`src/rtl/gpio_in_debounce.sv`:
```
// GPIO input conditioner: 2-flop synchroniser, per-bit tick-based debounce,
// sticky edge status and a small Avalon-MM register file (period/bypass/status).
module gpio_in_debounce #(
    parameter int unsigned WIDTH          = 32,
    parameter int unsigned CNT_W          = 8,
    parameter int unsigned PRESC          = 50000,
    parameter int unsigned DEFAULT_PERIOD = 10
) (
    input  logic              clk,
    input  logic              reset_n,
    input  logic              avs_write,
    input  logic [4:0]        avs_address,
    input  logic [31:0]       avs_writedata,
    output logic [31:0]       avs_readdata,
    input  logic [WIDTH-1:0]  raw_i,
    output logic [WIDTH-1:0]  pio_o,
    output logic              edge_o
);

    localparam int unsigned PRESC_W = (PRESC > 1) ? $clog2(PRESC) : 1;

    localparam logic [4:0] ADDR_STABLE = 5'd0;
    localparam logic [4:0] ADDR_PERIOD = 5'd4;
    localparam logic [4:0] ADDR_BYPASS = 5'd8;
    localparam logic [4:0] ADDR_STATUS = 5'd12;

    logic [WIDTH-1:0]   s1_q, s2_q;
    logic [WIDTH-1:0]   stable_q, stable_d;
    logic [WIDTH-1:0]   bypass_q, bypass_d;
    logic [WIDTH-1:0]   status_q, status_d;
    logic [WIDTH-1:0]   chg;
    logic [CNT_W-1:0]   period_q, period_d;
    logic [CNT_W-1:0]   cnt_q [WIDTH];
    logic [CNT_W-1:0]   cnt_d [WIDTH];
    logic [PRESC_W-1:0] presc_q, presc_d;
    logic               tick;
    logic               edge_q, edge_d;
    logic               debounce_off;

    assign tick         = (presc_q == PRESC_W'(PRESC - 1));
    assign debounce_off = (period_q == '0);

    // Free-running tick prescaler
    always_comb begin
        presc_d = tick ? '0 : presc_q + PRESC_W'(1);
    end

    // Per-bit debounce: commit after `period` consecutive mismatching ticks
    always_comb begin
        stable_d = stable_q;
        for (int i = 0; i < int'(WIDTH); i++) begin
            cnt_d[i] = cnt_q[i];
            if (bypass_q[i] || debounce_off) begin
                stable_d[i] = s2_q[i];
                cnt_d[i]    = '0;
            end else if (s2_q[i] == stable_q[i]) begin
                cnt_d[i] = '0;
            end else if (tick) begin
                // period_q is non-zero here; >= also covers a shrunk period
                if (cnt_q[i] >= period_q - CNT_W'(1)) begin
                    stable_d[i] = s2_q[i];
                    cnt_d[i]    = '0;
                end else begin
                    cnt_d[i] = cnt_q[i] + CNT_W'(1);
                end
            end
        end
    end

    // Edge detect and register writes; a set beats a same-cycle clear
    always_comb begin
        chg      = stable_d ^ stable_q;
        edge_d   = |chg;
        period_d = period_q;
        bypass_d = bypass_q;
        status_d = status_q;
        if (avs_write) begin
            case (avs_address)
                ADDR_PERIOD: period_d = avs_writedata[CNT_W-1:0];
                ADDR_BYPASS: bypass_d = avs_writedata[WIDTH-1:0];
                ADDR_STATUS: status_d = status_q & ~avs_writedata[WIDTH-1:0];
                default:     ;
            endcase
        end
        status_d = status_d | chg;
    end

    always_ff @(posedge clk or negedge reset_n) begin
        if (!reset_n) begin
            s1_q     <= '0;
            s2_q     <= '0;
            stable_q <= '0;
            bypass_q <= '0;
            status_q <= '0;
            period_q <= CNT_W'(DEFAULT_PERIOD);
            presc_q  <= '0;
            edge_q   <= 1'b0;
            for (int i = 0; i < int'(WIDTH); i++) cnt_q[i] <= '0;
        end else begin
            s1_q     <= raw_i;
            s2_q     <= s1_q;
            stable_q <= stable_d;
            bypass_q <= bypass_d;
            status_q <= status_d;
            period_q <= period_d;
            presc_q  <= presc_d;
            edge_q   <= edge_d;
            for (int i = 0; i < int'(WIDTH); i++) cnt_q[i] <= cnt_d[i];
        end
    end

    // Combinational read mux
    always_comb begin
        avs_readdata = '0;
        case (avs_address)
            ADDR_STABLE: avs_readdata = 32'(stable_q);
            ADDR_PERIOD: avs_readdata = 32'(period_q);
            ADDR_BYPASS: avs_readdata = 32'(bypass_q);
            ADDR_STATUS: avs_readdata = 32'(status_q);
            default:     avs_readdata = '0;
        endcase
    end

    assign pio_o  = stable_q;
    assign edge_o = edge_q;

endmodule

```
`config.mk`:
```
export PLATFORM = ihp-sg13g2
export DESIGN_NAME = gpio_in_debounce
export DESIGN_NICKNAME = d
export VERILOG_FILES = /design/src/rtl/gpio_in_debounce.sv
export SDC_FILE = /design/constraint.sdc
export NUM_CORES = 1
export LEC_CHECK = 0
export BUFFER_PORTS_ARGS = -buffer_cell sg13g2_buf_2
export CORE_MARGIN = 35
export CORE_UTILIZATION = 40
export CTS_BUF_LIST = sg13g2_buf_16
export DETAILED_ROUTE_END_ITERATION = 6
export GPL_TIMING_DRIVEN = 0
export SLEW_MARGIN = 20
export SYNTH_ARGS = -nofsm -noshare
export SYNTH_HDL_FRONTEND = slang
export SYNTH_SLANG_ARGS = --single-unit
```
`constraint.sdc`:
```
create_clock -name clk -period 2.9 [get_ports clk]
set_input_delay 0.435 -clock clk [delete_from_list [all_inputs] [get_ports clk]]
set_output_delay 0.435 -clock clk [all_outputs]
set_load 0.1 [all_outputs]
```
`ihp-sg13g2_excerpts/config.mk`:
```
# From ihp-sg13g2/config.mk (excerpt)
# A value set with ?= is a default, which the design's own settings replace.
export DONT_USE_CELLS += \
sg13g2_lgcp_1 \
sg13g2_sighold \
sg13g2_slgcp_1 \
sg13g2_dfrbp_2
export IO_PLACER_V ?= Metal2
export IO_PLACER_H ?= Metal3
export MIN_ROUTING_LAYER    ?= Metal2
export MAX_ROUTING_LAYER    ?= Metal5
```
`ihp-sg13g2_excerpts/tech.lef`:
```
# From ihp-sg13g2/lef/sg13g2_tech.lef (excerpt)
LAYER Metal2
  TYPE ROUTING ;
  DIRECTION VERTICAL ;
  PITCH 0.48 ;
  WIDTH 0.20 ;
END Metal2
LAYER Metal3
  TYPE ROUTING ;
  DIRECTION HORIZONTAL ;
  PITCH 0.42 ;
  WIDTH 0.20 ;
END Metal3
LAYER Metal4
  TYPE ROUTING ;
  DIRECTION VERTICAL ;
  PITCH 0.48 ;
  WIDTH 0.20 ;
END Metal4
LAYER Metal5
  TYPE ROUTING ;
  DIRECTION HORIZONTAL ;
  PITCH 0.42 ;
  WIDTH 0.20 ;
END Metal5
# From ihp-sg13g2/lef/sg13g2_stdcell.lef (excerpt)
SITE CoreSite
  CLASS CORE ;
  SIZE 0.48 BY 3.78 ;
END CoreSite
```
`ihp-sg13g2_excerpts/setRC.tcl`:
```
# From ihp-sg13g2/setRC.tcl (excerpt)
# Resistance in kohm and capacitance in pF, per um of wire. Final timing uses extracted values instead.
set_layer_rc -layer Metal2 -resistance 2.53519E-03 -capacitance 1.69121E-04
set_layer_rc -layer Metal3 -resistance 1.54329E-03 -capacitance 1.82832E-04
set_layer_rc -layer Metal4 -resistance 6.31424E-04 -capacitance 1.66454E-04
set_layer_rc -layer Metal5 -resistance 6.84051E-04 -capacitance 8.57431E-05
set_wire_rc -signal -resistance 2.07259E-03 -capacitance 1.73072E-04
set_wire_rc -clock -resistance 2.48603E-03 -capacitance 1.44812E-04
```
`ihp-sg13g2_excerpts/cells.lib`:
```
/* An excerpt, not the whole library; the values are those that the flow read. It holds, for a
   selection of cell families, the type with the most total area after synthesis (run 1). It also
   covers part of the worst setup path after synthesis (run 1). Some of that path's arcs have their
   delay table, with only the index points near the path's slews and loads. Where several tables fit
   an arc's edges, the slowest sets its delay; tables that set no delay on this path are left out.
   The other tables are samples, cut to their first index points. Everything else is left out. */
/* ihp-sg13g2/lib/sg13g2_stdcell_typ_1p20V_25C.lib */
library (sg13g2_stdcell_typ_1p20V_25C) {
  delay_model : table_lookup;
  capacitive_load_unit (1,pf);
  leakage_power_unit : "1pW";
  time_unit : "1ns";
  voltage_unit : "1V";
  nom_temperature : 25;
  nom_voltage : 1.2;
  operating_conditions (sg13g2_stdcell_typ_1p20V_25C) {
    process : 1;
    temperature : 25;
    voltage : 1.2;
  }
  power_lut_template (POWER_7x7ds1) {
    variable_1 : input_transition_time;
    variable_2 : total_output_net_capacitance;
  }
  lu_table_template (TIMING_DELAY_7x7ds1) {
    variable_1 : input_net_transition;
    variable_2 : total_output_net_capacitance;
  }
  power_lut_template (passive_POWER_7x1ds1) {
    variable_1 : input_transition_time;
  }
  cell (sg13g2_a22oi_1) {
    area : 10.8486;
    pin (Y) {
      direction : "output";
      function : "!((A1*A2)+(B1*B2))";
      timing () {
        related_pin : "A2";
        timing_sense : negative_unate;
        timing_type : combinational;
        when : "(A1 * B1)";
        cell_fall (TIMING_DELAY_7x7ds1) {
          index_1 ("0.0186, 0.0966, 0.174");
          index_2 ("0.001, 0.0234, 0.039");
          values ( \
            "0.0483823, 0.143352, 0.207556", \
            "0.0785711, 0.180684, 0.24529", \
            "0.0991092, 0.213344, 0.280313" \
          );
        }
      }
    }
    pin (A1) {
      direction : "input";
      capacitance : 0.00310361;
      rise_capacitance : 0.00308057;
      fall_capacitance : 0.00312665;
    }
    pin (A2) {
      direction : "input";
      capacitance : 0.00309569;
      rise_capacitance : 0.00314706;
      fall_capacitance : 0.00304433;
    }
    pin (B1) {
      direction : "input";
      capacitance : 0.00303787;
      rise_capacitance : 0.00317505;
      fall_capacitance : 0.0029007;
    }
    pin (B2) {
      direction : "input";
      capacitance : 0.00301539;
      rise_capacitance : 0.00307879;
      fall_capacitance : 0.002952;
    }
  }
  cell (sg13g2_and2_1) {
    area : 9.072;
    pin (X) {
      direction : "output";
      function : "(A*B)";
      timing () {
        related_pin : "B";
        timing_sense : positive_unate;
        timing_type : combinational;
        cell_rise (TIMING_DELAY_7x7ds1) {
          index_1 ("0.0186, 0.0966, 0.174");
          index_2 ("0.001, 0.0234, 0.039");
          values ( \
            "0.0708644, 0.139707, 0.183297", \
            "0.101782, 0.171414, 0.21506", \
            "0.12286, 0.19369, 0.237393" \
          );
        }
      }
    }
    pin (A) {
      direction : "input";
      capacitance : 0.00254256;
      rise_capacitance : 0.00254437;
      fall_capacitance : 0.00254074;
    }
    pin (B) {
      direction : "input";
      capacitance : 0.00253612;
      rise_capacitance : 0.0025895;
      fall_capacitance : 0.00248274;
    }
  }
  cell (sg13g2_buf_1) {
    area : 7.2576;
    cell_leakage_power : 110.317;
    pin (X) {
      direction : "output";
      function : "A";
    }
    pin (A) {
      direction : "input";
      capacitance : 0.00226339;
      rise_capacitance : 0.00229273;
      fall_capacitance : 0.00223405;
    }
  }
  cell (sg13g2_dfrbpq_1) {
    area : 48.9888;
    cell_leakage_power : 510.516;
    pin (Q) {
      direction : "output";
      function : "IQ";
    }
    pin (CLK) {
      direction : "input";
      capacitance : 0.00276968;
      rise_capacitance : 0.00296935;
      fall_capacitance : 0.00253673;
      internal_power () {
        rise_power (passive_POWER_7x1ds1) {
          index_1 ("0.0186, 0.0966, 0.174");
          values ( \
            "0.0110468, 0.0106605, 0.0106869" \
          );
        }
      }
    }
    pin (D) {
      direction : "input";
      capacitance : 0.00141962;
      rise_capacitance : 0.00140953;
      fall_capacitance : 0.00142972;
    }
    pin (RESET_B) {
      direction : "input";
      capacitance : 0.00508666;
      rise_capacitance : 0.00509659;
      fall_capacitance : 0.00507838;
    }
    ff (IQ,IQN) {
      clear : "RESET_B'";
      clocked_on : "CLK";
      next_state : "D";
    }
  }
  cell (sg13g2_nor2_1) {
    area : 7.2576;
    cell_leakage_power : 82.9235;
    pin (Y) {
      direction : "output";
      function : "!(A+B)";
      internal_power () {
        related_pin : "B";
        rise_power (POWER_7x7ds1) {
          index_1 ("0.0186, 0.0966, 0.174");
          index_2 ("0.001, 0.0234");
          values ( \
            "0.00214703, 0.00254861", \
            "0.00206685, 0.00230515", \
            "0.00221496, 0.00228389" \
          );
        }
      }
    }
    pin (A) {
      direction : "input";
      capacitance : 0.00304068;
      rise_capacitance : 0.00301218;
      fall_capacitance : 0.00306918;
    }
    pin (B) {
      direction : "input";
      capacitance : 0.00291906;
      rise_capacitance : 0.00299277;
      fall_capacitance : 0.00284534;
    }
  }
  cell (sg13g2_nor3_1) {
    area : 9.072;
    pin (Y) {
      direction : "output";
      function : "!(A+B+C)";
      timing () {
        related_pin : "A";
        timing_sense : negative_unate;
        timing_type : combinational;
        cell_rise (TIMING_DELAY_7x7ds1) {
          index_1 ("0.0186, 0.0966");
          index_2 ("0.001, 0.0234");
          values ( \
            "0.0767666, 0.275602", \
            "0.10234, 0.302984" \
          );
        }
      }
    }
    pin (A) {
      direction : "input";
      capacitance : 0.00301098;
      rise_capacitance : 0.00297013;
      fall_capacitance : 0.00305182;
    }
    pin (B) {
      direction : "input";
      capacitance : 0.00302226;
      rise_capacitance : 0.00301265;
      fall_capacitance : 0.00303188;
    }
    pin (C) {
      direction : "input";
      capacitance : 0.00289876;
      rise_capacitance : 0.00297618;
      fall_capacitance : 0.00282134;
    }
  }
  cell (sg13g2_o21ai_1) {
    area : 9.072;
    cell_leakage_power : 126.64;
    pin (Y) {
      direction : "output";
      function : "!((A1+A2)*B1)";
      timing () {
        related_pin : "A2";
        timing_sense : negative_unate;
        timing_type : combinational;
        cell_rise (TIMING_DELAY_7x7ds1) {
          index_1 ("0.0186, 0.0966, 0.174, 0.3294");
          index_2 ("0.0648, 0.108");
          values ( \
            "0.501108, 0.797254", \
            "0.537206, 0.834034", \
            "0.572486, 0.869307", \
            "0.646014, 0.942668" \
          );
        }
      }
    }
    pin (A1) {
      direction : "input";
      capacitance : 0.00337155;
      rise_capacitance : 0.00346418;
      fall_capacitance : 0.00327892;
    }
    pin (A2) {
      direction : "input";
      capacitance : 0.0033406;
      rise_capacitance : 0.00352754;
      fall_capacitance : 0.00315366;
    }
    pin (B1) {
      direction : "input";
      capacitance : 0.00320963;
      rise_capacitance : 0.00329962;
      fall_capacitance : 0.00311964;
    }
  }
}
```
# --- Word level (Yosys, flattened, before mapping) ---
# Cells that the tools add are included.
totals:
  word_cells: 475
  in_bits: 72
  regBits: 441
op_classes:
  n_addsub: 34
  order_cmp: 32
  n_eq_ne: 36
  bitwise_logic: 4
  n_reduce_logical: 69
  muxes: 260
ops:
  columns: ["operator", "n"]
  rows:
  - ["$mux 8", 128]
  - ["$add 8x1->8 const B", 32]
  - ["$ge 8x8->1", 32]
  - ["$mux 1", 128]
  - ["$pmux 32 s4", 1]
  - ["$reduce_bool 3->1", 32]
  - ["$mux 32", 2]
  - ["$and 32x32->32", 1]
  - ["$eq 1x1->1", 32]
  - ["$logic_or 1x1->1", 32]
  - ["$not 32->32", 1]
  - ["$or 32x32->32", 1]
  - ["$reduce_or 32->1", 1]
  - ["$xor 32x32->32", 1]
  - ["$add 16x1->16 const B", 1]
  - ["$eq 16x16->1 const B", 1]
  - ["$mux 16", 1]
  - ["$eq 5x4->1 const B", 2]
  - ["$logic_not 8->1", 1]
  - ["$sub 8x1->8 const B", 1]
  - ["$eq 5x3->1 const B", 1]
  - ["$logic_not 5->1", 1]
  - ["$reduce_and 2->1", 2]

# --- Logic depth before layout (Yosys ltp) ---
# Gate-level depths: netlist (run 1).
logic_depth:
  ltp_word: 8
  depth_mapped: 18
  ltp_nobuf: 11

# --- Least setup slack after synthesis (run 1) ---
# Ideal clock, no wire load.
synth_path:
  kind: "input -> output"
  from: "in avs_address[0]"
  to: "out avs_readdata[21]"
  path_slack_ps: 489
  arrival_ps: 1976
  path_stages: 7
  t_required_ps: 2465
  path_cell_list: "nor3_1 -> and2_1 -> buf_1 -> buf_1 -> buf_1 -> a22oi_1 -> o21ai_1"
synth_between:
  elab_chain_len: 2
synth_rtl:
  columns: ["item", "line_no", "rtl"]
  rows:
  - ["start, declared", "12", "input logic [4:0] avs_address,"]
  - ["$eq 5x4->1, or another cell as far along", "115", "case (avs_address)"]
  - ["$pmux 32 s4 *", "115", null]
  - ["end, declared", "14", "output logic [31:0] avs_readdata,"]
# Mark *: on every way between the ends. The rest lies on a longest branch, timed or not.

# --- Worst setup path after layout (run 1) ---
layout_path:
  from: "reg period_q[6]"
  to: "reg edge_q (netlist: edge_o)"
layout_between:
  elab_chain_len: 8
layout_rtl:
  columns: ["item", "line_no", "rtl"]
  rows:
  - ["start, declared", "32", "logic [CNT_W-1:0] period_q, period_d;"]
  - ["start signal, assigned", "95", "period_q <= CNT_W'(DEFAULT_PERIOD);"]
  - ["start signal, assigned", "105", "period_q <= period_d;"]
  - ["$sub 8x1->8", "60", "if (cnt_q[i] >= period_q - CNT_W'(1)) begin"]
  - ["$ge 8x8->1", "60", null]
  - ["$mux 1", "60", null]
  - ["$mux 1", "58", "end else if (tick) begin"]
  - ["$mux 1", "56", "end else if (s2_q[i] == stable_q[i]) begin"]
  - ["$mux 1", "53", "if (bypass_q[i] || debounce_off) begin"]
  - ["$xor 32x32->32 *", "72", "chg = stable_d ^ stable_q;"]
  - ["$reduce_or 32->1 *", "73", "edge_d = |chg;"]
  - ["net edge_d", "37", "logic edge_q, edge_d;"]
  - ["end signal, assigned", "107", "edge_q <= edge_d;"]
  - ["end, declared", "37", null]
# Mark *: on every way through the listed nets, which the timed path passes. The rest lies on a longest branch.
# A chain may end at the register's enable or synchronous reset.

# --- Use of the excerpt's cells after synthesis (run 1) ---
synth_cells_by_type:
  columns: ["cell_type", "n", "area_um2"]
  rows:
  - ["dfrbpq_1", 441, 21604.1]
  - ["nor2_1", 384, 2786.9]
  - ["o21ai_1", 299, 2712.5]
  - ["buf_1", 350, 2540.2]
  - ["a22oi_1", 90, 976.4]
  - ["and2_1", 80, 725.8]
  - ["nor3_1", 66, 598.8]
  - ["other types (29)", 1655, 17483.6]
  - ["total", 3365, 49428.1]

# --- Worst setup path after synthesis (run 1), arc by arc ---
# Ideal clock, no wire load.
synth_path_start:
  kind: "input -> output"
  port_arrival_ns: 0.4350
synth_arcs:
  columns: ["cell_type", "pins", "edges", "input_slew_ns", "load_cap_pF", "arc_delay_ns", "t_out_ns"]
  rows:
  - ["nor3_1", "A->Y", "fall->rise", 0.0000, 0.0080, 0.1325, 0.5675]
  - ["and2_1", "B->X", "rise->rise", 0.1368, 0.0023, 0.1168, 0.6843]
  - ["buf_1", "A->X", "rise->rise", 0.0266, 0.0103, 0.0803, 0.7646]
  - ["buf_1", "A->X", "rise->rise", 0.0518, 0.0279, 0.1422, 0.9068]
  - ["buf_1", "A->X", "rise->rise", 0.1218, 0.0315, 0.1788, 1.0856]
  - ["a22oi_1", "A2->Y", "rise->fall", 0.1367, 0.0032, 0.0996, 1.1852]
  - ["o21ai_1", "A2->Y", "fall->rise", 0.1223, 0.1000, 0.7908, 1.9760]
synth_path_end:
  arrival_ns: 1.9760
  t_required_ns: 2.4650
  path_slack_ns: 0.4890

==> results.yml, run 1 <==
clock_tree:
  path_clk_slew_ps: 30
  cts.sinks: 441
  cts_made_buffers: 65
  htreeDepth: 3
  insertion_delay_ps: 310
  cts-root-buf: "buf_16"
  cts_tree: "done"
  holdBufCountCts: 0
  clock_path_buffers: 3
worst_setup_path:
  crit_type: "reg -> reg"
  required_ps: 3020
  worst-path-stages: 17
  ff2ff_path_depth: 17
  cp-start-kind: "flip-flop"
  slowest_stage: "nor4_2"
  crit_fanout: 8
  rr_startpoint: "period_q[6]"
  path_cells: "buf_4 > buf_2 > inv_1 > buf_2 > buf_2 > buf_4 > nor2_1 > a21oi_1 > o21ai_1 > o21ai_1 > nand4_1 > buf_8 > nand3b_1 > nor4_2 > nand4_1 > nor4_2 > nand4_1"
  cp-end-kind: "flip-flop"
  crit_arrival_ps: 3280
  reg2reg_to: "edge_o"
  max_stage_delay_ps: 280
  cpLargestDelayFamily: "simple AND/OR/NAND/NOR gates"
  r2r_slack_ps: -260
  critPathBufInv: 7
final_layout:
  areaGrowthSynthToFinish_pct: 17.5
  nNetsFinal: 3967
  fillers: 7133
  fin_util: 0.475
  multiInputGateArea_sq_mm: 0.0235
  num_antenna_cells: 0
  seq_area_sq_mm: 0.0216
  final_area_sq_mm: 0.0581
  layout-drive-gt1-share: 0.125
hold_path:
  hold_path.class: "reg -> reg"
  worstHoldPathCells: 0
  min_from: "s1_q[24]"
  holdPathEnd: "s2_q[24]"
timing:
  setup_ws_ps: -258
  post-route-period-util: 1.09
  tns_ps: -3140
  fmax_ghz: 0.317
  tightest_slew_ps: 576
  min_period_ps: 3160
  slew_headroom: 0.770
  rsz0062_at_grt: "true"
  slew_viol_final: 0
  fin_skew_ps: 15.4
  whs_ps: 190
  setup_viol: 14
  drv_fanout: 0
  hold_viol: 0
yosys:
  syn_inst: 3365
  synth_cell_types: 36
  yosys-top-cells-count: "dfrbpq_1, nor2_1, buf_1"
  yosysWarnings: 1
  ys_seq_area_frac: 0.437
  dominantRegCellSynth: "dfrbpq_1"
  avgSynthCellArea_sq_um: 14.7
  synth.net_count: 3437
  netlist_area_sq_mm: 0.0494
  ys_seq_elements: 441
  yosys-top-cells-area: "dfrbpq_1, nor2_1, o21ai_1, buf_1, xnor2_1"
  yosysMostFrequentCell: "dfrbpq_1"
  post-synth-top-area-cell: "dfrbpq_1"
  yosysTopAreaCellShare: 0.437
global_route:
  grt_pass1_wl_mm: 230
  grt-ovfl-total: 0
  antenna_found_initial: 0
  grt_max_degree: 9
  first_global_vias: 25600
  grt.total_usage: 0.119
placed_design:
  gp_congestion: 0.564
  hpwl_mm: 129
  place_ws_ps: -1940
  post_dp_cell_area_sq_mm: 0.0522
  portBuffers: 135
floorplanning:
  std_cell_rows: 92
  die_h_um: 422
  core_sq_mm: 0.122
  initial_utilization: 0.405
  die_w_um: 422
  dieArea_sq_mm: 0.178
  tap_cells: 0
  io_pins: 137
outcome:
  status: "finished, violations left"
  violations: "negative setup slack"
pwr:
  leakage_nw: 4360
  powerDensity_mw_per_mm2: 334
  ir_drop_uv: 16700
drt:
  vias: 27600
  wl_mm: 168
  avgViaCountPerCell: 7.10
  drc: 0
  post_drt_wl_per_cell_um: 43.1
  first_iter_violations: 2630
  drtAntennaViolNets: 0
  firstDrtPassIters: 7
job:
  cap_violations: 0
==> where the power goes <==
part | switching (W) | internal [W]
Sequential | 0.000251 | 0.00879
Combinational | 0.00346 | 0.00170
Clock | 0.00189 | 0.00331
==> sequential cells by signal (all words and copies together) (netlist names) <==
signal,count
s1_q,32
presc_q,16
cnt_q,256
s2_q,32
bypass_q,32
edge_o,1
pio_o,32
period_q,8
status_q,32
==> metal layers <==
metal,vias to the layer above,routed length [um],global-route usage,share of wire
Metal1,12600,-,-,-
Metal2,12800,68100,0.254,0.41
Metal3,1934,74000,0.193,0.44
Metal4,229,22000,0.0289,0.13
Metal5,-,3850,0.00706,0.023
==> placed cells by master, fill, tap and decap left out, drive strengths merged, types with 45 or more instances in the layout <==
cell type / synthesis / final
a21o: 45 / 45
a21oi: 210 / 210
a221oi: 102 / 102
a22oi: 90 / 90
and2: 80 / 80
buf: 443 / 972
dfrbpq: 441 / 441
inv: 173 / 174
mux2: 88 / 88
nand2: 248 / 248
nand2b: 100 / 100
nand3: 114 / 114
nor2: 384 / 384
nor2b: 54 / 54
nor3: 68 / 68
o21ai: 299 / 299
xnor2: 157 / 157
xor2: 78 / 78
==> how the worst max path moves through the flow <==
stage                     slack, ps                to      startpoint
final                          -260            edge_o     period_q[6]
after global routing           -410            edge_o     period_q[3]
after CTS                      -110            edge_o     period_q[3]
after detailed placement      -1940            edge_o     period_q[3]
after global placement        -3590        cnt_q[199]         reset_n
after floorplan                 490  avs_readdata[21]  avs_address[0]
==> worst reg2reg max path: stages (launching register included) <==
cell and delay, ps:
dfrbpq_2 230, buf_4 130, buf_2 140, inv_1 70, buf_2 150, buf_2 140, buf_4 150, nor2_1 120
a21oi_1 80, o21ai_1 250, o21ai_1 150, nand4_1 100, buf_8 100, nand3b_1 120, nor4_2 250, nand4_1 220
nor4_2 280, nand4_1 290
==> area by class of cell <==
type	instances	share of cell area
Buffer	435	0.0684
Clock buffer	66	0.0516
Clock inverter	1	0.0000937
Timing Repair Buffer	471	0.0871
Inverter	173	0.0163
Sequential cell	441	0.372
Multi-Input combinational cell	2308	0.404
==> kinds of logic after synthesis <==
family / after synthesis / share of synthesized area
AOI/OAI and AO/OA: 746 / 0.155
and+or+nand+nor: 1239 / 0.215
xor gates and xnor gates: 235 / 0.0690
muxes: 88 / 0.0323
DFF: 441 / 0.437
buffers and inverters: 616 / 0.0915
==> through the flow <==
step	std cells	total power [W]
2_1_floorplan	3365	0.0117
3_3_place_gp	3500	0.0135
3_5_place_dp	3716	0.0136
4_1_cts	3879	0.0192
5_1_grt	3895	0.0199
6_report	3895	0.0194
==> repair_timing <==
action / 4_1_cts / 5_1_grt
gates resized for setup: 322 / 33
setup buffers: 103 / 18
setup endpoints to repair: 337 / 74
pin swaps: 36 / 19
Power figures use the tool's default switching activity.
==> run 2: changes to the inputs <==
==> constraint.sdc (replaced) <==
create_clock -name clk -period 3.66 [get_ports clk]
set_input_delay 0.183 -clock clk [delete_from_list [all_inputs] [get_ports clk]]
set_output_delay 0.183 -clock clk [all_outputs]
set_load 0.1 [all_outputs]
==> run 2 against run 1 <==
Effect of this change: the run still ends with negative setup slack unresolved; maximum frequency decreased by 15%; global-route usage fell by 0.20 points; via count shrank 1.8%; routed wire length shrank 1.8%; die area is the same; critical path type unchanged; largest power group unchanged; highest routed layer unchanged.
==> results.yml, run 2 (same netlist as run 1, synthesis figures left out) <==
outcome:
  status: "finished, violations left"
  violations: "negative setup slack"
final_layout:
  fillers: 7285
  seq_area_sq_mm: 0.0216
  largest-register: "cnt_q"
  layoutNonFillerInstCount: 3819
  num_antenna_cells: 0
  layout-drive-gt1-share: 0.0964
  multiInputGateArea_sq_mm: 0.0233
  nNetsFinal: 3891
  areaGrowthSynthToFinish_pct: 13.4
  final_area_sq_mm: 0.0561
  fin_util: 0.459
  most-common-layout-cells: "buf_1, dfrbpq_1, nor2_1"
  final_common_cell: "buf_1"
  largest_reg_flops: 256
global_route:
  antenna_found_initial: 0
  grt_pass1_wl_mm: 226
  first_global_vias: 25200
  grt-ovfl-total: 0
  grt.total_usage: 0.117
  grt_max_degree: 9
floorplanning:
  die_h_um: 422
  die_w_um: 422
  initial_utilization: 0.405
  dieArea_sq_mm: 0.178
  tap_cells: 0
  core_sq_mm: 0.122
  io_pins: 137
  std_cell_rows: 92
clock_tree:
  cts_tree: "done"
  path_clk_slew_ps: 30
  cts_made_buffers: 65
  htreeDepth: 3
  cts-root-buf: "buf_16"
  insertion_delay_ps: 310
  cts.sinks: 441
  clock_path_buffers: 3
timing:
  setup_ws_ps: -41.8
  post-route-period-util: 1.01
  setup_viol: 1
  tightest_slew_ps: 714
  hold_viol: 0
  fmax_ghz: 0.270
  fin_skew_ps: 14.0
  drv_fanout: 0
  rsz0062_at_grt: "true"
  min_period_ps: 3700
  tns_ps: -41.8
  slew_viol_final: 0
  slew_headroom: 0.715
pwr:
  leakage_nw: 4430
  powerDensity_mw_per_mm2: 268
  ir_drop_uv: 9250
worst_setup_path:
  rr_startpoint: "period_q[6]"
  cp-start-kind: "flip-flop"
  reg2reg_to: "edge_o"
  ff2ff_path_depth: 16
  r2r_slack_ps: -40
  crit_arrival_ps: 3820
  required_ps: 3780
  cp-end-kind: "flip-flop"
  crit_type: "reg -> reg"
  crit_fanout: 8
drt:
  drtAntennaViolNets: 0
  first_iter_violations: 2548
  wl_mm: 165
  firstDrtPassIters: 6
  vias: 27100
  post_drt_wl_per_cell_um: 43.2
  avgViaCountPerCell: 7.11
  drc: 0
placed_design:
  portBuffers: 135
  gp_congestion: 0.564
  post_dp_cell_area_sq_mm: 0.0522
  hpwl_mm: 129
  placed_cells: 3716
job:
  cap_violations: 0
hold_path:
  hold_path.class: "in -> reg"
  min_from: "avs_writedata[28]"
  holdPathEnd: "bypass_q[28]"
  worstHoldPathCells: 2
-- run 2: changes by cell type in the layout (fill, tap and decap cells not counted), moves of 4 or more --
cell / before / now
buf_16: 84 / 67
nor4_1: 29 / 34
nor4_2: 9 / 4
buf_1: 534 / 517
a21oi_1: 201 / 207
a21oi_2: 9 / 3
nand2_2: 9 / 5
nor2_2: 7 / 3
nor2_1: 377 / 381
buf_8: 54 / 10
nand2_1: 239 / 243
dlygate4sd3_1: 0 / 32
buf_4: 62 / 30
-- run 2: power by group --
part	internal, W	total, W	switching (W)
logic	0.00106	0.00372	0.00266
clock network	0.00262	0.00413	0.00151
registers	0.00696	0.00716	0.000194
-- run 2: worst max-delay path by stage --
stage,startpoint,endpoint,slack (ps),depth (start not counted)
6_report,period_q[6],edge_o,-40,16
3_3_place_gp,reset_n,cnt_q[199],-2580,1
2_1_floorplan,period_q[0],edge_o,1630,13
5_1_grt,period_q[2],edge_o,-110,21
4_1_cts,period_q[2],edge_o,20,21
3_5_place_dp,period_q[3],edge_o,-1180,22
-- run 2: critical path: stages, from the launching register on --
cell and delay [ps]:
dfrbpq_1 200, buf_1 140, buf_4 130, buf_1 190, buf_2 170, buf_1 280
buf_1 240, buf_2 260, nand2_1 410, o21ai_1 120, a221oi_1 100, nor3_1 160
a21oi_1 190, nor3_1 170, nand4_1 190, nor4_2 270, nand4_1 290
-- run 2: metrics by stage --
stage	setup WS [ps]	hold slack, ps	power, W
after global routing	-106	9.77	0.0154
after CTS	17.8	5.93	0.0149
after global placement	-2580	184	0.0107
after detailed placement	-1180	184	0.0107
after floorplan	1630	184	0.00930
final	-41.8	80.0	0.0150
-- run 2: final cells by class --
| cell class | instances | share of cell area |
|---|---|---|
| multi-input cells | 2308 | 0.416 |
| flip-flops and latches | 441 | 0.385 |
| plain buffers | 443 | 0.0641 |
| repair buffers | 387 | 0.0638 |
| clock buffers | 66 | 0.0534 |
| inverters | 173 | 0.0169 |
| clock inverters | 1 | 0.0000971 |
-- run 2: timing repair --
action                                  in CTS  in global routing
endpoints found under the hold margin       32                  0
setup buffers                                3                  1
hold buffers                                32                  0
endpoints found under the setup margin      68                 17
resized for setup                           51                 29
gates cloned                                 0                  0
pin swaps                                    8                  6
-- run 2: per-layer routing --
metal	GRT usage	wire length, um	vias up
Metal1	-	-	12500
Metal2	0.253	68300	12700
Metal3	0.192	73600	1712
Metal4	0.0231	19300	204
Metal5	0.00707	3870	-
==> run 3: changes to the inputs <==
--- a/config.mk
+++ b/config.mk
@@ -5,11 +5,11 @@
 export SDC_FILE = /design/constraint.sdc
 export NUM_CORES = 1
 export LEC_CHECK = 0
-export BUFFER_PORTS_ARGS = -buffer_cell sg13g2_buf_2
 export CORE_MARGIN = 35
 export CORE_UTILIZATION = 40
 export CTS_BUF_LIST = sg13g2_buf_16
 export DETAILED_ROUTE_END_ITERATION = 6
+export DONT_BUFFER_PORTS = 1
 export GPL_TIMING_DRIVEN = 0
 export SLEW_MARGIN = 20
 export SYNTH_ARGS = -nofsm -noshare
==> run 3 against run 2 <==
Effect of this change: the run ends with max-capacitance violations, max-fanout violations, negative setup slack unresolved; setup slack got worse by 78 ps; core utilization fell by 1.0 points; maximum frequency down 2.1%; count of clock-buffer cells in the layout did not move; critical path type unchanged.
==> results.yml, run 3 (same netlist as run 1, synthesis figures left out) <==
outcome:
  status: "finished, violations left"
  violations: "max-capacitance violations, max-fanout violations, negative setup slack"
job:
  cap_violations: 1
hold_path:
  hold_path.class: "in -> async"
timing:
  post-route-period-util: 1.03
  tightest_slew_ps: 1370
  slew_viol_final: 0
  fmax_ghz: 0.265
  drv_fanout: 1
  tns_ps: -120
  slew_headroom: 0.455
  whs_ps: 4.29
  fin_skew_ps: 10.0
  rsz0062_at_grt: "true"
  min_period_ps: 3780
  setup_ws_ps: -120
  hold_viol: 0
  setup_viol: 1
worst_setup_path:
  crit_type: "reg -> reg"
  rr_startpoint: "period_q[0]"
  required_ps: 3730
  crit_arrival_ps: 3850
  ff2ff_path_depth: 18
  reg2reg_to: "edge_o"
  cp-start-kind: "flip-flop"
  cp-end-kind: "flip-flop"
  r2r_slack_ps: -120
  crit_fanout: 8
global_route:
  grt.total_usage: 0.113
  grt_pass1_wl_mm: 219
  first_global_vias: 24600
  grt_max_degree: 442
  antenna_found_initial: 0
  grt-ovfl-total: 0
drt:
  firstDrtPassIters: 5
  first_iter_violations: 2547
  dr_wl_metal4_mm: 18.2
  drc: 0
  wl_metal3_mm: 71.0
  wl_mm: 160
  drtAntennaViolNets: 0
  avgViaCountPerCell: 7.27
  post_drt_wl_per_cell_um: 44.0
  vias: 26500
  wl_metal2_mm: 66.4
final_layout:
  layout-drive-gt1-share: 0.0635
  num_antenna_cells: 0
  most-common-layout-cells: "buf_1, dfrbpq_1, nor2_1"
  largest-register: "cnt_q"
  final_common_cell: "buf_1"
  areaGrowthSynthToFinish_pct: 10.8
  layoutNonFillerInstCount: 3639
  nNetsFinal: 3711
  largest_reg_flops: 256
floorplanning:
  die_w_um: 422
  initial_utilization: 0.405
  io_pins: 137
  core_sq_mm: 0.122
  std_cell_rows: 92
  dieArea_sq_mm: 0.178
  tap_cells: 0
  die_h_um: 422
placed_design:
  portBuffers: 0
  gp_congestion: 0.571
  placed_cells: 3502
  hpwl_mm: 123
pwr:
  power_frac_comb: 0.201
  ir_drop_uv: 4170
  p_total_w: 0.0148
  powerDensity_mw_per_mm2: 271
  swShare: 0.289
  p_switching_w: 0.00428
  p_int_w: 0.0105
  leakage_nw: 4500
  pwr-share-clk: 0.278
  p_seq_frac: 0.521
clock_tree:
  cts.sinks: 441
  cts_tree: "done"
  path_clk_slew_ps: 30
  cts_made_buffers: 65
  cts-root-buf: "buf_16"
  htreeDepth: 3
  clock_path_buffers: 3
  insertion_delay_ps: 300
-- run 3: changes by cell type in the layout (fill, tap and decap cells not counted), sizes merged --
cell / before / now
buf: 864 / 652
dlygate4sd3: 32 / 64
-- run 3: area by class of cell --
class                      instances  area, sq um
fill                            7283        67400
multi-input combinational       2308        23300
sequential                       441        21600
buffer                           443         3590
clock buffer                      66         2990
timing repair buffer             207         2300
inverter                         173          945
clock inverter                     1         5.44
-- run 3: metrics by stage --
step / setup WS (ps) / area [sq um] / util
floorplan: 1630 / 49400 / -
global placement: 109 / 49400 / 0.405
detailed placement: -1030 / 50400 / 0.413
CTS: 15.8 / 54600 / 0.447
global route: -67.8 / 54800 / 0.448
finish: -120 / 54800 / 0.448
-- run 3: worst max path at each step --
stage	start	endpoint	slack [ps]
3_3_place_gp	period_q[1]	edge_o	110
6_report	period_q[0]	edge_o	-120
2_1_floorplan	period_q[0]	edge_o	1630
3_5_place_dp	period_q[2]	edge_o	-1030
5_1_grt	period_q[0]	edge_o	-70
4_1_cts	period_q[1]	edge_o	20
-- run 3: worst max-delay path: stages, from the launching register on --
cell and delay (ps):
dfrbpq_1 190, buf_8 80, buf_4 110, buf_1 230
buf_2 190, buf_2 190, buf_2 180, buf_1 310
nor2b_1 90, o21ai_1 110, a21oi_1 90, nor4_1 180
o21ai_1 100, a221oi_1 250, nor3_1 240, nor3_1 170
nand4_1 160, nor4_2 290, nand4_1 390
-- run 3: layer usage --
metal,track usage,vias up,part of all wire
Metal5,0.00713,-,0.027
Metal4,0.0192,226,0.11
Metal3,0.187,1752,0.44
Metal2,0.245,12300,0.42
Metal1,-,12100,-
-- run 3: timing repair --
action,in CTS,in global routing
hold endpoints to repair,98,0
gates resized for setup,44,27
hold buffers,64,0
gates cloned,0,0
setup buffers,2,3
endpoints found under the setup margin,22,14
pin swaps,6,9
-- run 3: power groups by stage --
stage,Sequential [W],Clock (W),Combinational [W]
finish,0.00773,0.00413,0.00298
global route,0.00778,0.00429,0.00313
CTS,0.00775,0.00411,0.00281
detailed placement,0.00780,0,0.00272
global placement,0.00779,0,0.00256
floorplan,0.00766,0,0.00164
